--- src/rtl/demultiplexor_1in_3out_pkg.sv ---
// Shared definitions for the 1-in/3-out demultiplexer: channel codes,
// default widths and the destination decode helper.
package demultiplexor_1in_3out_pkg;

    localparam int DEF_DATA_W = 16;
    localparam int DEF_CNT_W  = 8;

    typedef enum logic [1:0] {
        CH_A        = 2'd0,
        CH_B        = 2'd1,
        CH_C        = 2'd2,
        SEL_INVALID = 2'd3
    } sel_e;

    // One-hot slot select; the invalid code maps to no slot at all.
    function automatic logic [2:0] sel_to_onehot(input logic [1:0] sel);
        logic [2:0] oh;
        case (sel_e'(sel))
            CH_A:    oh = 3'b001;
            CH_B:    oh = 3'b010;
            CH_C:    oh = 3'b100;
            default: oh = 3'b000;
        endcase
        return oh;
    endfunction

endpackage

--- src/rtl/demultiplexor_1in_3out_if.sv ---
// Bus bundle between the producer, the demultiplexer and its three consumers.
interface demultiplexor_1in_3out_if
    import demultiplexor_1in_3out_pkg::*;
#(
    parameter int DATA_W = DEF_DATA_W,
    parameter int CNT_W  = DEF_CNT_W
);
    logic [DATA_W-1:0] DatoIn;
    logic [1:0]        Sel;
    logic              InValid;
    logic              InReady;
    logic [DATA_W-1:0] SalidaA, SalidaB, SalidaC;
    logic              ValidA, ValidB, ValidC;
    logic              ReadyA, ReadyB, ReadyC;
    logic              SelError;
    logic [CNT_W-1:0]  CountA, CountB, CountC;

    modport slave (
        input  DatoIn, Sel, InValid, ReadyA, ReadyB, ReadyC,
        output InReady, SalidaA, SalidaB, SalidaC, ValidA, ValidB, ValidC,
        output SelError, CountA, CountB, CountC
    );

    modport master (
        output DatoIn, Sel, InValid, ReadyA, ReadyB, ReadyC,
        input  InReady, SalidaA, SalidaB, SalidaC, ValidA, ValidB, ValidC,
        input  SelError, CountA, CountB, CountC
    );
endinterface

--- src/rtl/demultiplexor_1in_3out_slot.sv ---
// One-entry registered output slot with valid/ready drain, same-edge refill
// and a wrapping delivered-word counter.
module demux_out_slot
    import demultiplexor_1in_3out_pkg::*;
#(
    parameter int DATA_W = DEF_DATA_W,
    parameter int CNT_W  = DEF_CNT_W
) (
    input  logic              clk,
    input  logic              reset,
    input  logic              load,
    input  logic [DATA_W-1:0] din,
    input  logic              ready,
    output logic [DATA_W-1:0] dout,
    output logic              valid,
    output logic [CNT_W-1:0]  count
);
    logic [DATA_W-1:0] data_q, data_d;
    logic              valid_q, valid_d;
    logic [CNT_W-1:0]  count_q, count_d;
    logic              drain;

    // Next-state: a load wins over a drain so back-to-back words keep valid high.
    always_comb begin
        drain   = valid_q && ready;
        data_d  = data_q;
        valid_d = valid_q;
        count_d = count_q;
        if (load) begin
            data_d  = din;
            valid_d = 1'b1;
        end else if (drain) begin
            valid_d = 1'b0;
        end else begin
            valid_d = valid_q;
        end
        if (drain) begin
            count_d = count_q + {{(CNT_W-1){1'b0}}, 1'b1};
        end else begin
            count_d = count_q;
        end
    end

    // Slot state register with synchronous reset.
    always_ff @(posedge clk) begin
        if (reset) begin
            data_q  <= {DATA_W{1'b0}};
            valid_q <= 1'b0;
            count_q <= {CNT_W{1'b0}};
        end else begin
            data_q  <= data_d;
            valid_q <= valid_d;
            count_q <= count_d;
        end
    end

    assign dout  = data_q;
    assign valid = valid_q;
    assign count = count_q;

endmodule

--- src/rtl/demultiplexor_1in_3out.sv ---
// Steers one input stream to one of three independently back-pressured slots;
// invalid destinations are dropped and flagged with a one-cycle SelError.
module demultiplexor_1in_3out
    import demultiplexor_1in_3out_pkg::*;
#(
    parameter int DATA_W = DEF_DATA_W,
    parameter int CNT_W  = DEF_CNT_W
) (
    input  logic                     clk,
    input  logic                     reset,
    demultiplexor_1in_3out_if.slave  bus
);
    logic              in_ready;
    logic              accept;
    logic [2:0]        load_oh;
    logic              sel_error_q, sel_error_d;
    logic [DATA_W-1:0] dout_a, dout_b, dout_c;
    logic              valid_a, valid_b, valid_c;
    logic [CNT_W-1:0]  count_a, count_b, count_c;

    // Ready only looks at the addressed slot, so a stalled slot never blocks the others.
    always_comb begin
        in_ready = 1'b0;
        if (reset) begin
            in_ready = 1'b0;
        end else begin
            case (sel_e'(bus.Sel))
                CH_A:        in_ready = !valid_a || bus.ReadyA;
                CH_B:        in_ready = !valid_b || bus.ReadyB;
                CH_C:        in_ready = !valid_c || bus.ReadyC;
                SEL_INVALID: in_ready = 1'b1;
                default:     in_ready = 1'b1;
            endcase
        end
    end

    // Accept decode and discarded-word flag.
    always_comb begin
        accept      = bus.InValid && in_ready;
        load_oh     = accept ? sel_to_onehot(bus.Sel) : 3'b000;
        sel_error_d = accept && (sel_e'(bus.Sel) == SEL_INVALID);
    end

    // SelError register.
    always_ff @(posedge clk) begin
        if (reset) begin
            sel_error_q <= 1'b0;
        end else begin
            sel_error_q <= sel_error_d;
        end
    end

    demux_out_slot #(.DATA_W(DATA_W), .CNT_W(CNT_W)) u_slot_a (
        .clk(clk), .reset(reset), .load(load_oh[0]), .din(bus.DatoIn),
        .ready(bus.ReadyA), .dout(dout_a), .valid(valid_a), .count(count_a)
    );

    demux_out_slot #(.DATA_W(DATA_W), .CNT_W(CNT_W)) u_slot_b (
        .clk(clk), .reset(reset), .load(load_oh[1]), .din(bus.DatoIn),
        .ready(bus.ReadyB), .dout(dout_b), .valid(valid_b), .count(count_b)
    );

    demux_out_slot #(.DATA_W(DATA_W), .CNT_W(CNT_W)) u_slot_c (
        .clk(clk), .reset(reset), .load(load_oh[2]), .din(bus.DatoIn),
        .ready(bus.ReadyC), .dout(dout_c), .valid(valid_c), .count(count_c)
    );

    assign bus.InReady  = in_ready;
    assign bus.SalidaA  = dout_a;
    assign bus.SalidaB  = dout_b;
    assign bus.SalidaC  = dout_c;
    assign bus.ValidA   = valid_a;
    assign bus.ValidB   = valid_b;
    assign bus.ValidC   = valid_c;
    assign bus.CountA   = count_a;
    assign bus.CountB   = count_b;
    assign bus.CountC   = count_c;
    assign bus.SelError = sel_error_q;

endmodule

--- src/flat_wrapper.sv ---
// flat-port wrapper written by rule: the top's interface ports become plain ports
module demultiplexor_1in_3out_flat import demultiplexor_1in_3out_pkg::*;
#(
    parameter int DATA_W = DEF_DATA_W,
    parameter int CNT_W  = DEF_CNT_W
)
  (clk, reset, bus_DatoIn, bus_Sel, bus_InValid, bus_ReadyA, bus_ReadyB, bus_ReadyC, bus_InReady, bus_SalidaA, bus_SalidaB, bus_SalidaC, bus_ValidA, bus_ValidB, bus_ValidC, bus_SelError, bus_CountA, bus_CountB, bus_CountC);
  demultiplexor_1in_3out_if #(.DATA_W(DATA_W), .CNT_W(CNT_W)) bus_i ();
  input  logic clk;
  input  logic reset;
  input wire logic [$bits(bus_i.DatoIn)-1:0] bus_DatoIn;
  input wire logic [$bits(bus_i.Sel)-1:0] bus_Sel;
  input wire logic [$bits(bus_i.InValid)-1:0] bus_InValid;
  input wire logic [$bits(bus_i.ReadyA)-1:0] bus_ReadyA;
  input wire logic [$bits(bus_i.ReadyB)-1:0] bus_ReadyB;
  input wire logic [$bits(bus_i.ReadyC)-1:0] bus_ReadyC;
  output wire logic [$bits(bus_i.InReady)-1:0] bus_InReady;
  output wire logic [$bits(bus_i.SalidaA)-1:0] bus_SalidaA;
  output wire logic [$bits(bus_i.SalidaB)-1:0] bus_SalidaB;
  output wire logic [$bits(bus_i.SalidaC)-1:0] bus_SalidaC;
  output wire logic [$bits(bus_i.ValidA)-1:0] bus_ValidA;
  output wire logic [$bits(bus_i.ValidB)-1:0] bus_ValidB;
  output wire logic [$bits(bus_i.ValidC)-1:0] bus_ValidC;
  output wire logic [$bits(bus_i.SelError)-1:0] bus_SelError;
  output wire logic [$bits(bus_i.CountA)-1:0] bus_CountA;
  output wire logic [$bits(bus_i.CountB)-1:0] bus_CountB;
  output wire logic [$bits(bus_i.CountC)-1:0] bus_CountC;
  assign bus_i.DatoIn = bus_DatoIn;
  assign bus_i.Sel = bus_Sel;
  assign bus_i.InValid = bus_InValid;
  assign bus_i.ReadyA = bus_ReadyA;
  assign bus_i.ReadyB = bus_ReadyB;
  assign bus_i.ReadyC = bus_ReadyC;
  assign bus_InReady = bus_i.InReady;
  assign bus_SalidaA = bus_i.SalidaA;
  assign bus_SalidaB = bus_i.SalidaB;
  assign bus_SalidaC = bus_i.SalidaC;
  assign bus_ValidA = bus_i.ValidA;
  assign bus_ValidB = bus_i.ValidB;
  assign bus_ValidC = bus_i.ValidC;
  assign bus_SelError = bus_i.SelError;
  assign bus_CountA = bus_i.CountA;
  assign bus_CountB = bus_i.CountB;
  assign bus_CountC = bus_i.CountC;
  demultiplexor_1in_3out #(.DATA_W(DATA_W), .CNT_W(CNT_W)) u_core (.clk(clk), .reset(reset), .bus(bus_i));
endmodule
--- config.mk ---
export PLATFORM = asap7
export DESIGN_NAME = demultiplexor_1in_3out_flat
export DESIGN_NICKNAME = d
export VERILOG_FILES = /design/src/rtl/demultiplexor_1in_3out_pkg.sv /design/src/rtl/demultiplexor_1in_3out_if.sv /design/src/rtl/demultiplexor_1in_3out_slot.sv /design/src/rtl/demultiplexor_1in_3out.sv /design/src/flat_wrapper.sv
export SDC_FILE = /design/constraint.sdc
export NUM_CORES = 1
export LEC_CHECK = 0
export BUFFER_PORTS_ARGS = -buffer_cell BUFx2_ASAP7_75t_R
export CAP_MARGIN = 10
export CORE_ASPECT_RATIO = 0.7
export CORE_MARGIN = 1
export CORE_UTILIZATION = 45
export CORNER = BC
export CTS_CLUSTER_DIAMETER = 5
export DETAILED_ROUTE_END_ITERATION = 16
export GPL_TIMING_DRIVEN = 1
export MAX_ROUTING_LAYER = M5
export PLACE_DENSITY = 0.71
export SLEW_MARGIN = 20
export SYNTH_ARGS = -nofsm -noshare
export SYNTH_HDL_FRONTEND = slang
export SYNTH_SLANG_ARGS = --single-unit
--- constraint.sdc ---
# times in ps, capacitances in fF
create_clock -name clk -period 280 [get_ports clk]
set_input_delay 28 -clock clk [delete_from_list [all_inputs] [get_ports clk]]
set_output_delay 28 -clock clk [all_outputs]
set_load 5 [all_outputs]
## Yosys cells after proc, flatten, opt, wreduce, memory -nomap -nowiden

Cells that the tools add are included.

- Equal/unequal tests: 3
- Reduce and logical (&&, ||, !) cells: 15
- $add $sub $neg: 3
- Muxes and demuxes: 10

Operators with widths:

| operator | count |
|---|---|
| adder 8 x 1 -> 8 bit (second input constant) | 3 |
| one-hot mux 3 bit (3 select lines) | 1 |
| 2-to-1 mux 1 bit | 7 |
| nonzero test 2 bit | 3 |
| logical AND 1 bit | 5 |
| == test 2 bit (second input constant) | 2 |
| one-hot mux 1 bit (4 select lines) | 1 |
| logical NOT 1 bit | 3 |
| logical OR 1 bit | 3 |
| 2-to-1 mux 3 bit | 1 |
| == test 2 x 1 -> 1 bit (second input constant) | 1 |
| logical NOT 2 bit | 1 |

- Input port bits: 24
- Output and inout bits: 77
- Register bits: 76
- Word-level logic and storage cells: 41

## Longest topological paths before layout

Gate-level depths: netlist of the first run.

- Depth after elaboration: 7
- Depth in mapped cells: 6
- Depth with buffers taken out: 4

## By module

A second synthesis of the first run with hierarchy kept.

- Cells, all modules: 371
- Area, all modules: 46.481 µm²

By module, submodules not included:

| module | instances | area each (µm²) | sequential area each (µm²) | cells an instance |
|---|---|---|---|---|
| demux_out_slot | 3 | 14.872 | 7.290 | 117 |
| demultiplexor_1in_3out | 1 | 1.866 | 0.292 | 20 |

## Least setup slack after synthesis of the first run

Ideal clock, no wire load.

- Path kind: reg2reg
- From: reg u_core.u_slot_b.valid_q (netlist: u_core.u_slot_b.valid)
- To: reg u_core.u_slot_b.data_q[13] (netlist: u_core.u_slot_b.dout[13])
- Data required time: 264.8 ps
- Library setup time: 15.2 ps
- Buffers on the path: 2
- Clock period less this slack: 172.1 ps
- Data arrival time: 156.9 ps
- Slack: 107.9 ps
- Stages on the path, launching flop included: 7
- Path through: DFFHQNx1 > NOR2x1 > OR5x1 > BUFx6f > BUFx6f > NAND2x1 > OA211x2

- Cells in the longest elaborated chain, start to end: 6

RTL lines:

| element | line | source |
|---|---|---|
| from (decl) | demultiplexor_1in_3out_slot.sv:19 | `logic valid_q, valid_d;` |
| from (signal assigned) | demultiplexor_1in_3out_slot.sv:52 | `valid_q <= valid_d;` |
| logical NOT 1 bit | demultiplexor_1in_3out.sv:29 | `CH_B: in_ready = !valid_b \|\| bus.ReadyB;` |
| logical OR 1 bit | demultiplexor_1in_3out.sv:29 |  |
| one-hot mux 1 bit (4 select lines) | demultiplexor_1in_3out.sv:27 | `case (sel_e'(bus.Sel))` |
| 2-to-1 mux 1 bit | demultiplexor_1in_3out.sv:24 | `if (reset) begin` |
| logical AND 1 bit | demultiplexor_1in_3out.sv:39 | `accept = bus.InValid && in_ready;` |
| 2-to-1 mux 3 bit | demultiplexor_1in_3out.sv:40 | `load_oh = accept ? sel_to_onehot(bus.Sel) : 3'b000;` |
| to (signal assigned) | demultiplexor_1in_3out_slot.sv:47 | `data_q <= {DATA_W{1'b0}};` |
| to (signal assigned) | demultiplexor_1in_3out_slot.sv:51 | `data_q <= data_d;` |
| to (decl) | demultiplexor_1in_3out_slot.sv:18 | `logic [DATA_W-1:0] data_q, data_d;` |

No other way between the ends.
A chain may end at the register's enable or synchronous reset.

## Worst setup path after layout of the first run

- From: reg u_core.u_slot_a.valid_q (netlist: u_core.u_slot_a.valid)
- To: out bus_InReady

- Cells in the longest elaborated chain, start to end: 4

RTL lines:

| element | line | source |
|---|---|---|
| from (decl) | demultiplexor_1in_3out_slot.sv:19 |  |
| from (signal assigned) | demultiplexor_1in_3out_slot.sv:52 |  |
| logical NOT 1 bit | demultiplexor_1in_3out.sv:28 | `CH_A: in_ready = !valid_a \|\| bus.ReadyA;` |
| logical OR 1 bit | demultiplexor_1in_3out.sv:28 |  |
| one-hot mux 1 bit (4 select lines) | demultiplexor_1in_3out.sv:27 |  |
| 2-to-1 mux 1 bit | demultiplexor_1in_3out.sv:24 |  |
| to (decl) | flat_wrapper.sv:17 | `output wire logic [$bits(bus_i.InReady)-1:0] bus_InReady;` |

No other way between the ends.

==> results of run 1 <==
==> cell families after synthesis <==
logic type      count (synthesis)
flops                          76
xor+xnor                        4
simple gates                  111
buf+inv                       104
compound gates                 72
==> sequential cells by signal, indices dropped and copies added, names as in the netlist <==
register,count
u_core.u_slot_a.count,8
u_core.u_slot_b.count,8
u_core.u_slot_b.dout,16
u_core.u_slot_a.valid,1
u_core.u_slot_a.dout,16
u_core.u_slot_b.valid,1
u_core.u_slot_c.valid,1
u_core.u_slot_c.dout,16
u_core.bus.SelError,1
u_core.u_slot_c.count,8
==> layout make-up <==
class	instances	share of cell area [%]
tap	62	3.16
clock inverter	2	0.255
clock buffer	14	3.24
sequential	76	38.8
inverter	82	6.27
multi-input combinational	187	33.2
timing repair buffer	117	15.1
==> power by group <==
group          switching, mW  internal [mW]  total [mW]
logic                 0.0503         0.0377      0.0880
clock network          0.143          0.169       0.312
registers            0.00780          0.422       0.430
total                  0.201          0.629       0.830
==> per-stage QoR <==
stage	utilization, %	instance area [µm²]	cells	setup WS [ps]
floorplan	-	47.2	367	108
global placement	53.2	54.3	512	79.4
detailed placement	53.2	54.3	512	76.0
CTS	55.3	56.4	530	66.9
global route	56.0	57.2	540	60.7
finish	56.0	57.2	540	68.3
==> cells in the mapped netlist, types with 5 or more instances <==
library cell,number
AND3x1,14
BUFx2,10
BUFx6f,6
DFFHQNx1,76
INVx1,82
NAND2x1,56
NOR2x1,8
OA211x2,52
OAI21x1,12
OR2x2,8
OR3x1,9
OR4x1,5
OR5x1,6
==> routing by layer <==
metal,global-route usage [%],part of all wire (%),routed length (µm),up-vias
M1,-,-,-,1390
M2,17.2,43,377,1756
M3,12.5,41,361,189
M4,3.56,8.7,77,74
M5,4.05,7.6,67,0
M6,-,0,0,0
M7,-,0,0,-
==> worst reg2reg max path, stage by stage, from the launching register on <==
cell,delay [ps]
DFFHQNx1,47
NOR2x1,15
OR5x1,64
BUFx6f,33
NAND2x1,20
OA211x2,20
==> how the worst min path moves through the flow <==
stage | startpoint | endpoint | slack [ps] | cells past startpoint
detailed placement | bus_InValid | u_core.bus.SelError | 43 | 2
finish | reset | u_core.u_slot_b.count[0] | 2 | 2
CTS | bus_DatoIn[9] | u_core.u_slot_a.dout[9] | 0.2 | 2
global route | bus_DatoIn[6] | u_core.u_slot_b.dout[6] | 0.01 | 2
floorplan | bus_Sel[0] | u_core.bus.SelError | 28 | 1
global placement | bus_InValid | u_core.bus.SelError | 43 | 2
==> flow_metrics.env, run 1 <==
export IMPL_status="complete, no violations"
export IMPL_max_freq_mhz=4720
export IMPL_grt_pass1_vias=3168
export IMPL_synth_xor_area_share_pct=1.36
export IMPL_synth_top_cell_area_share_pct=47.0
export IMPL_cts_sinks=76
export IMPL_regArea_um2=22.2
export IMPL_row_count=31
export IMPL_holdBufCountCts=2
export IMPL_start_util_pct=46.2
export IMPL_post_cts_setup_buffers=0
export IMPL_power_leakage_nw=35.5
export IMPL_min_period_ps=212
export IMPL_yosysTopAreaCell="DFFHQNx1"
export IMPL_setup_viol=0
export IMPL_worst_r2r_setup_slack_ps=74
export IMPL_numPortBuffers=100
export IMPL_wl_um=884
export IMPL_synth_compound_area_share_pct=17.5
export IMPL_final_hold_viol_count=0
export IMPL_syn_area_per_cell_um2=0.129
export IMPL_cts_root_buf="BUFx4"
export IMPL_cp_endpoint="bus_InReady"
export IMPL_gp_congestion=0.549
export IMPL_critical_path_arrival_ps=184
export IMPL_cts_tree="done"
export IMPL_synth_comb_area_leader="simple AND/OR/NAND/NOR gates"
export IMPL_critical_path_depth=5
export IMPL_drive_gt1_share_pct=42.5
export IMPL_hold_ws_ps=2.34
export IMPL_clock_latency_ps=46
export IMPL_timing_final_crit_share_pct=75.6
export IMPL_r2r_end="u_core.u_slot_a.dout[15]"
export IMPL_drv_slew=0
export IMPL_clk_path_buf_depth=2
export IMPL_slew_limit_headroom_pct=68.2
export IMPL_avgViaCountPerCell=6.31
export IMPL_synth_fa_ha_area_share_pct=0
export IMPL_ios=101
export IMPL_num_antenna_cells=0
export IMPL_die_area_um2=150
export IMPL_drv_cap=0
export IMPL_ys_warn_count=1
export IMPL_numCtsBuffers=9
export IMPL_p_total_mw=0.830
export IMPL_multi_input_area_um2=19.0
export IMPL_tns_ps=0
export IMPL_wl_per_cell_um=1.64
export IMPL_areaGrowthSynthToFinish_pct=21.2
export IMPL_tightest_slew_ps=102
export IMPL_synth_simple_area_share_pct=21.3
export IMPL_ant_nets=0
export IMPL_fp_dieH_um=10.6
export IMPL_crit_family="flip-flops"
export IMPL_first_pass_iters=3
export IMPL_drtIter0Drc=89
export IMPL_vias=3409
export IMPL_die_x_um=14.2
export IMPL_drt_drc_violations_left=0
export IMPL_cts_max_level=3
export IMPL_crit_buf_inv=1
export IMPL_cp_max_fo=4
export IMPL_path_clk_slew_ps=18
export IMPL_reg2reg_depth=5
export IMPL_path_cells="NOR2x1, OR3x1, OA211x2, NOR2x1, BUFx2"
export IMPL_crit_start="u_core.u_slot_a.valid"
export IMPL_syn_num_nets=391
export IMPL_grt_pass1_wl_mm=1.44
export IMPL_final_nets=497
export IMPL_track_usage_pct=9.77
export IMPL_start_kind="flop"
export IMPL_critPathMaxStageDelay_ps=47
export IMPL_skew_ps=2.31
export IMPL_ys_ff_latch=76
export IMPL_synthDistinctLibCells=22
export IMPL_grt_max_degree=40
export IMPL_peakVddDrop_uv=4000
export IMPL_postCtsResizedCells=0
export IMPL_required_ps=252
export IMPL_core_area_um2=102
export IMPL_cp_slowest_cell="DFFHQNx1"
export IMPL_async_flop_share_pct=0
export IMPL_overflow=0
export IMPL_netlist_top_cells_area="DFFHQNx1 47%, OA211x2 13%, NAND2x1 10%"
export IMPL_synth_cells=367
export IMPL_path_common_cell="NOR2x1"
export IMPL_end_kind="output port"
export IMPL_rsz0062_at_grt="no"
export IMPL_ys_flop_type="DFFHQNx1"
export IMPL_crit_type="flop to output port"
export IMPL_nFillCells=533
export IMPL_final_common_cell="BUFx2"
export IMPL_p_per_area_mw_per_mm2=14500
export IMPL_hold_path_class="input port to flop"
export IMPL_timing_rr_start="u_core.u_slot_a.valid"
export IMPL_hpwl_um=654
export IMPL_seq_area_frac_synth_pct=47.0
export IMPL_synth_cell_area_um2=47.2
export IMPL_final_cell_mix="114 x BUFx2, 82 x INVx1, 76 x DFFHQNx1, 56 x NAND2x1, 52 x OA211x2"
(Power assumes the default switching activity.)
==> inputs of run 2 (changes only) <==
==> constraint.sdc (replaced) <==
# times in ps, capacitances in fF
create_clock -name clk -period 215 [get_ports clk]
set_input_delay 21.5 -clock clk [delete_from_list [all_inputs] [get_ports clk]]
set_output_delay 21.5 -clock clk [all_outputs]
set_load 5 [all_outputs]
==> run 2 against run 1 <==
  * Non-clock buffer count increased by 13
  * Sequential power up 30%
  * Largest cell class unchanged
  * Via count grew 1.0%
  * Count of clock-buffer cells in the layout rose by 1
==> flow_metrics.env, run 2 (same netlist as run 1, synthesis figures left out) <==
export IMPL_areaGrowthSynthToFinish_pct=23.9
export IMPL_p_clk_share_pct=40.2
export IMPL_overflow=0
export IMPL_reg2reg_depth=5
export IMPL_wl_m3_um=397
export IMPL_die_area_um2=150
export IMPL_cp_slowest_cell="DFFHQNx1"
export IMPL_core_area_um2=102
export IMPL_timing_rr_start="u_core.u_slot_a.valid"
export IMPL_setup_ws_ps=11.0
export IMPL_crit_family="flip-flops"
export IMPL_p_sw_share_pct=23.3
export IMPL_critPathMaxStageDelay_ps=47
export IMPL_min_delay_start="bus_Sel[1]"
export IMPL_r2r_end="u_core.u_slot_a.dout[1]"
export IMPL_end_kind="output port"
export IMPL_drt_drc_violations_left=0
export IMPL_max_freq_mhz=4900
export IMPL_dr_wl_m4_um=73
export IMPL_tns_ps=0
export IMPL_start_util_pct=46.2
export IMPL_critical_path_depth=5
export IMPL_p_comb_share_pct=10.5
export IMPL_p_seq_share_pct=49.3
export IMPL_p_sw_mw=0.264
export IMPL_cts_max_level=3
export IMPL_wl_um=904
export IMPL_worst_r2r_setup_slack_ps=35
export IMPL_wl_per_cell_um=1.63
export IMPL_tightest_slew_ps=83.1
export IMPL_avgViaCountPerCell=6.23
export IMPL_final_common_cell="BUFx2"
export IMPL_peakVddDrop_uv=6710
export IMPL_p_int_mw=0.871
export IMPL_numPortBuffers=100
export IMPL_p_total_mw=1.14
export IMPL_path_cells="NOR2x1, OR3x1, OA211x2, NOR2x1, BUFx2"
export IMPL_vias=3444
export IMPL_cp_max_fo=4
export IMPL_clk_path_buf_depth=2
export IMPL_status="complete, no violations"
export IMPL_p_per_area_mw_per_mm2=19400
export IMPL_skew_ps=2.61
export IMPL_path_clk_slew_ps=17
export IMPL_clock_latency_ps=46
export IMPL_crit_buf_inv=1
export IMPL_min_period_ps=204
export IMPL_critical_path_arrival_ps=182
export IMPL_path_common_cell="NOR2x1"
export IMPL_grt_max_degree=48
export IMPL_setup_viol=0
export IMPL_final_nets=510
export IMPL_power_leakage_nw=36.6
export IMPL_numCtsBuffers=9
export IMPL_drtIter0Drc=61
export IMPL_required_ps=194
export IMPL_rsz0062_at_grt="no"
export IMPL_grt_pass1_wl_mm=1.48
export IMPL_hold_path_class="input port to flop"
export IMPL_min_to="u_core.bus.SelError"
export IMPL_cts_root_buf="BUFx4"
export IMPL_start_kind="flop"
export IMPL_dr_max_layer_used="M5"
export IMPL_track_usage_pct=9.94
export IMPL_ios=101
export IMPL_first_pass_iters=4
export IMPL_row_count=31
export IMPL_num_antenna_cells=0
export IMPL_hold_ws_ps=4.43
export IMPL_post_place_ws_ps=34.3
export IMPL_drive_gt1_share_pct=44.0
export IMPL_die_x_um=14.2
export IMPL_final_cell_mix="126 x BUFx2, 82 x INVx1, 76 x DFFHQNx1, 56 x NAND2x1, 52 x OA211x2"
export IMPL_cts_tree="done"
export IMPL_cts_sinks=76
export IMPL_slew_limit_headroom_pct=74.0
export IMPL_gp_congestion=0.611
export IMPL_fp_dieH_um=10.6
export IMPL_crit_type="flop to output port"
export IMPL_hpwl_um=643
export IMPL_drv_cap=0
export IMPL_ant_nets=0
export IMPL_detail_route_wirelength_m2_um=376
export IMPL_final_hold_viol_count=0
export IMPL_grt_pass1_vias=3336
export IMPL_post_cts_setup_buffers=0
export IMPL_drv_slew=0
export IMPL_timing_final_crit_share_pct=94.9
export IMPL_min_path_cells=3
==> run 2: changes by cell type in the layout (fill, tap and decap cells not counted) <==
cell    delta
BUFx4f     -1
BUFx12     +2
BUFx2     +12
INVx3      -1
BUFx6f     +1
==> run 2: area by class of cell <==
| type | instances | area, µm² |
|---|---|---|
| Tap cell | 62 | 1.81 |
| Inverter | 82 | 3.59 |
| Clock buffer | 15 | 2.20 |
| Fill cell | 551 | 43.7 |
| Sequential cell | 76 | 22.2 |
| Timing Repair Buffer | 130 | 9.68 |
| Clock inverter | 1 | 0.0729 |
| Multi-Input combinational cell | 187 | 19.0 |
==> run 2: what timing repair did <==
item                                   CTS  global route
endpoints found under the hold margin   53             1
resized for setup                        0             0
hold buffers                            23             1
==> run 2: power by group through the flow <==
| stage | registers (mW) | logic [mW] | clock network, mW |
|---|---|---|---|
| floorplan | 0.578 | 0.0805 | 0 |
| finish | 0.560 | 0.120 | 0.457 |
| CTS | 0.560 | 0.120 | 0.461 |
| detailed placement | 0.579 | 0.111 | 0 |
| global route | 0.560 | 0.125 | 0.477 |
| global placement | 0.579 | 0.110 | 0 |
==> run 2: layer usage <==
layer / vias up / GRT usage, %
M6: 0 / -
M5: 0 / 3.54
M1: 1416 / -
M4: 72 / 3.29
M2: 1776 / 17.1
M7: - / -
M3: 180 / 13.8
==> run 2: through the flow <==
stage | util (%) | area, µm² | std cells
after floorplan | - | 47.2 | 367
after global placement | 53.3 | 54.4 | 513
after detailed placement | 53.3 | 54.4 | 513
after CTS | 57.2 | 58.4 | 552
after global routing | 57.2 | 58.5 | 553
final | 57.2 | 58.5 | 553
==> run 2: worst max path at each step <==
stage	startpoint	endpoint	slack, ps
2_1_floorplan	u_core.u_slot_b.valid	u_core.u_slot_b.dout[13]	43
3_3_place_gp	u_core.u_slot_a.valid	u_core.u_slot_a.dout[13]	36
3_5_place_dp	u_core.u_slot_a.valid	u_core.u_slot_a.dout[10]	34
4_1_cts	u_core.u_slot_a.valid	bus_InReady	10
5_1_grt	u_core.u_slot_a.valid	bus_InReady	3
6_report	u_core.u_slot_a.valid	bus_InReady	11
==> run 2: tightest hold or removal path: stages <==
cell and delay (ps):
BUFx2 15, AND4x1 13, BUFx2 13
==> inputs of run 3 (changes only) <==
==> constraint.sdc (replaced) <==
# times in ps, capacitances in fF
create_clock -name clk -period 215 [get_ports clk]
set_input_delay 10.75 -clock clk [delete_from_list [all_inputs] [get_ports clk]]
set_output_delay 10.75 -clock clk [all_outputs]
set_load 5 [all_outputs]
==> run 3 against run 2 <==
  * Combinational power is 7% higher
  * Final cell count grew 4.2%
  * Worst hold slack lost 2.0 ps
  * Wire length up 5.1%
  * Highest routed layer unchanged
==> flow_metrics.env, run 3 (same netlist as run 1, synthesis figures left out) <==
export IMPL_status="complete, no violations"
export IMPL_end_kind="output port"
export IMPL_wl_per_cell_um=1.65
export IMPL_overflow=0
export IMPL_final_cell_mix="148 x BUFx2, 82 x INVx1, 76 x DFFHQNx1, 56 x NAND2x1, 52 x OA211x2"
export IMPL_drv_slew=0
export IMPL_start_kind="flop"
export IMPL_grt_pass1_vias=3478
export IMPL_die_area_um2=150
export IMPL_tns_ps=0
export IMPL_cts_sinks=76
export IMPL_design_area_um2=60.2
export IMPL_placed_area_um2=54.4
export IMPL_power_leakage_nw=37.8
export IMPL_min_path_cells=4
export IMPL_tightest_slew_ps=81.5
export IMPL_skew_ps=2.18
export IMPL_drive_gt1_share_pct=46.5
export IMPL_min_period_ps=197
export IMPL_drv_cap=0
export IMPL_regArea_um2=22.2
export IMPL_gp_congestion=0.570
export IMPL_reg2reg_depth=5
export IMPL_die_x_um=14.2
export IMPL_nFillCells=534
export IMPL_crit_type="flop to output port"
export IMPL_required_ps=204
export IMPL_slew_limit_headroom_pct=74.5
export IMPL_num_antenna_cells=0
export IMPL_clk_path_buf_depth=2
export IMPL_multi_input_area_um2=19.0
export IMPL_row_count=31
export IMPL_start_util_pct=46.2
export IMPL_postCtsResizedCells=0
export IMPL_cts_max_level=3
export IMPL_final_nets=533
export IMPL_numPortBuffers=100
export IMPL_peakVddDrop_uv=5350
export IMPL_ant_nets=0
export IMPL_ios=101
export IMPL_cts_tree="done"
export IMPL_numCtsBuffers=9
export IMPL_path_clk_slew_ps=18
export IMPL_core_area_um2=102
export IMPL_critical_path_arrival_ps=186
export IMPL_final_hold_viol_count=0
export IMPL_p_per_area_mw_per_mm2=19100
export IMPL_track_usage_pct=10.4
export IMPL_cp_max_fo=4
export IMPL_grt_pass1_wl_mm=1.54
export IMPL_wl_um=950
export IMPL_worst_r2r_setup_slack_ps=28
export IMPL_vias=3559
export IMPL_drtIter0Drc=76
export IMPL_setup_viol=0
export IMPL_fp_dieH_um=10.6
export IMPL_hold_path_class="input port to flop"
export IMPL_avgViaCountPerCell=6.18
export IMPL_cts_root_buf="BUFx4"
export IMPL_timing_final_crit_share_pct=91.6
export IMPL_clock_latency_ps=46
export IMPL_first_pass_iters=2
export IMPL_hpwl_um=650
export IMPL_grt_max_degree=46
export IMPL_rsz0062_at_grt="no"
export IMPL_final_common_cell="BUFx2"
export IMPL_max_freq_mhz=5080
export IMPL_drt_drc_violations_left=0
export IMPL_areaGrowthSynthToFinish_pct=27.6
## run 3: changes by cell type in the layout (fill, tap and decap cells not counted), sizes merged
| cell | delta |
|---|---|
| INV | +2 |
| BUF | +21 |
## run 3: per-layer routing
layer	track usage [%]	vias to the layer above	wire, µm	share of wire [%]
M6	-	0	0	0
M5	3.77	0	60	6.3
M7	-	-	0	0
M1	-	1462	-	-
M4	3.45	72	79	8.3
M3	14.0	186	412	43
M2	18.2	1839	397	42
## run 3: through the flow
stage	hold WS [ps]	total power, mW	worst slack (ps)	utilization, %	cells
floorplan	10.3	0.659	42.9	-	367
global placement	25.5	0.689	34.9	53.3	512
detailed placement	25.7	0.690	33.3	53.3	512
CTS	0.941	1.16	18.0	58.9	576
global route	1.65	1.18	10.4	58.9	576
finish	2.39	1.15	18.0	58.9	576
## run 3: final timing paths
path / from / endpoint
worst min register to register: u_core.u_slot_a.count[5] / u_core.u_slot_a.count[5]
worst min-delay path: bus_ReadyA / u_core.u_slot_a.count[0]
worst max register to register: u_core.u_slot_b.valid / u_core.u_slot_b.dout[13]
worst max-delay path: u_core.u_slot_a.valid / bus_InReady
## run 3: area by class of cell
cell class / instances / share of cell area [%]
Inverter: 82 / 5.96
Clock buffer: 13 / 3.41
Clock inverter: 3 / 0.412
Sequential cell: 76 / 36.8
Tap cell: 62 / 3.00
Timing Repair Buffer: 153 / 18.9
Multi-Input combinational cell: 187 / 31.5
## run 3: what timing repair did
action / 4_1_cts / 5_1_grt
endpoints found under the hold margin: 57 / 0
hold buffers: 48 / 0
setup buffers: 0 / 0
endpoints found under the setup margin: 0 / 0
## run 3: worst max-delay path, stage by stage (launching register included)
cell	delay (ps)
DFFHQNx1	48
NOR2x1	15
OR3x1	21
OA211x2	26
NOR2x1	8
BUFx2	20
## run 3: power breakdown
part,internal [mW],switching [mW],leakage (nW)
Combinational,0.0592,0.0692,23.3
Sequential,0.549,0.0103,12.5
Clock,0.264,0.198,2.01
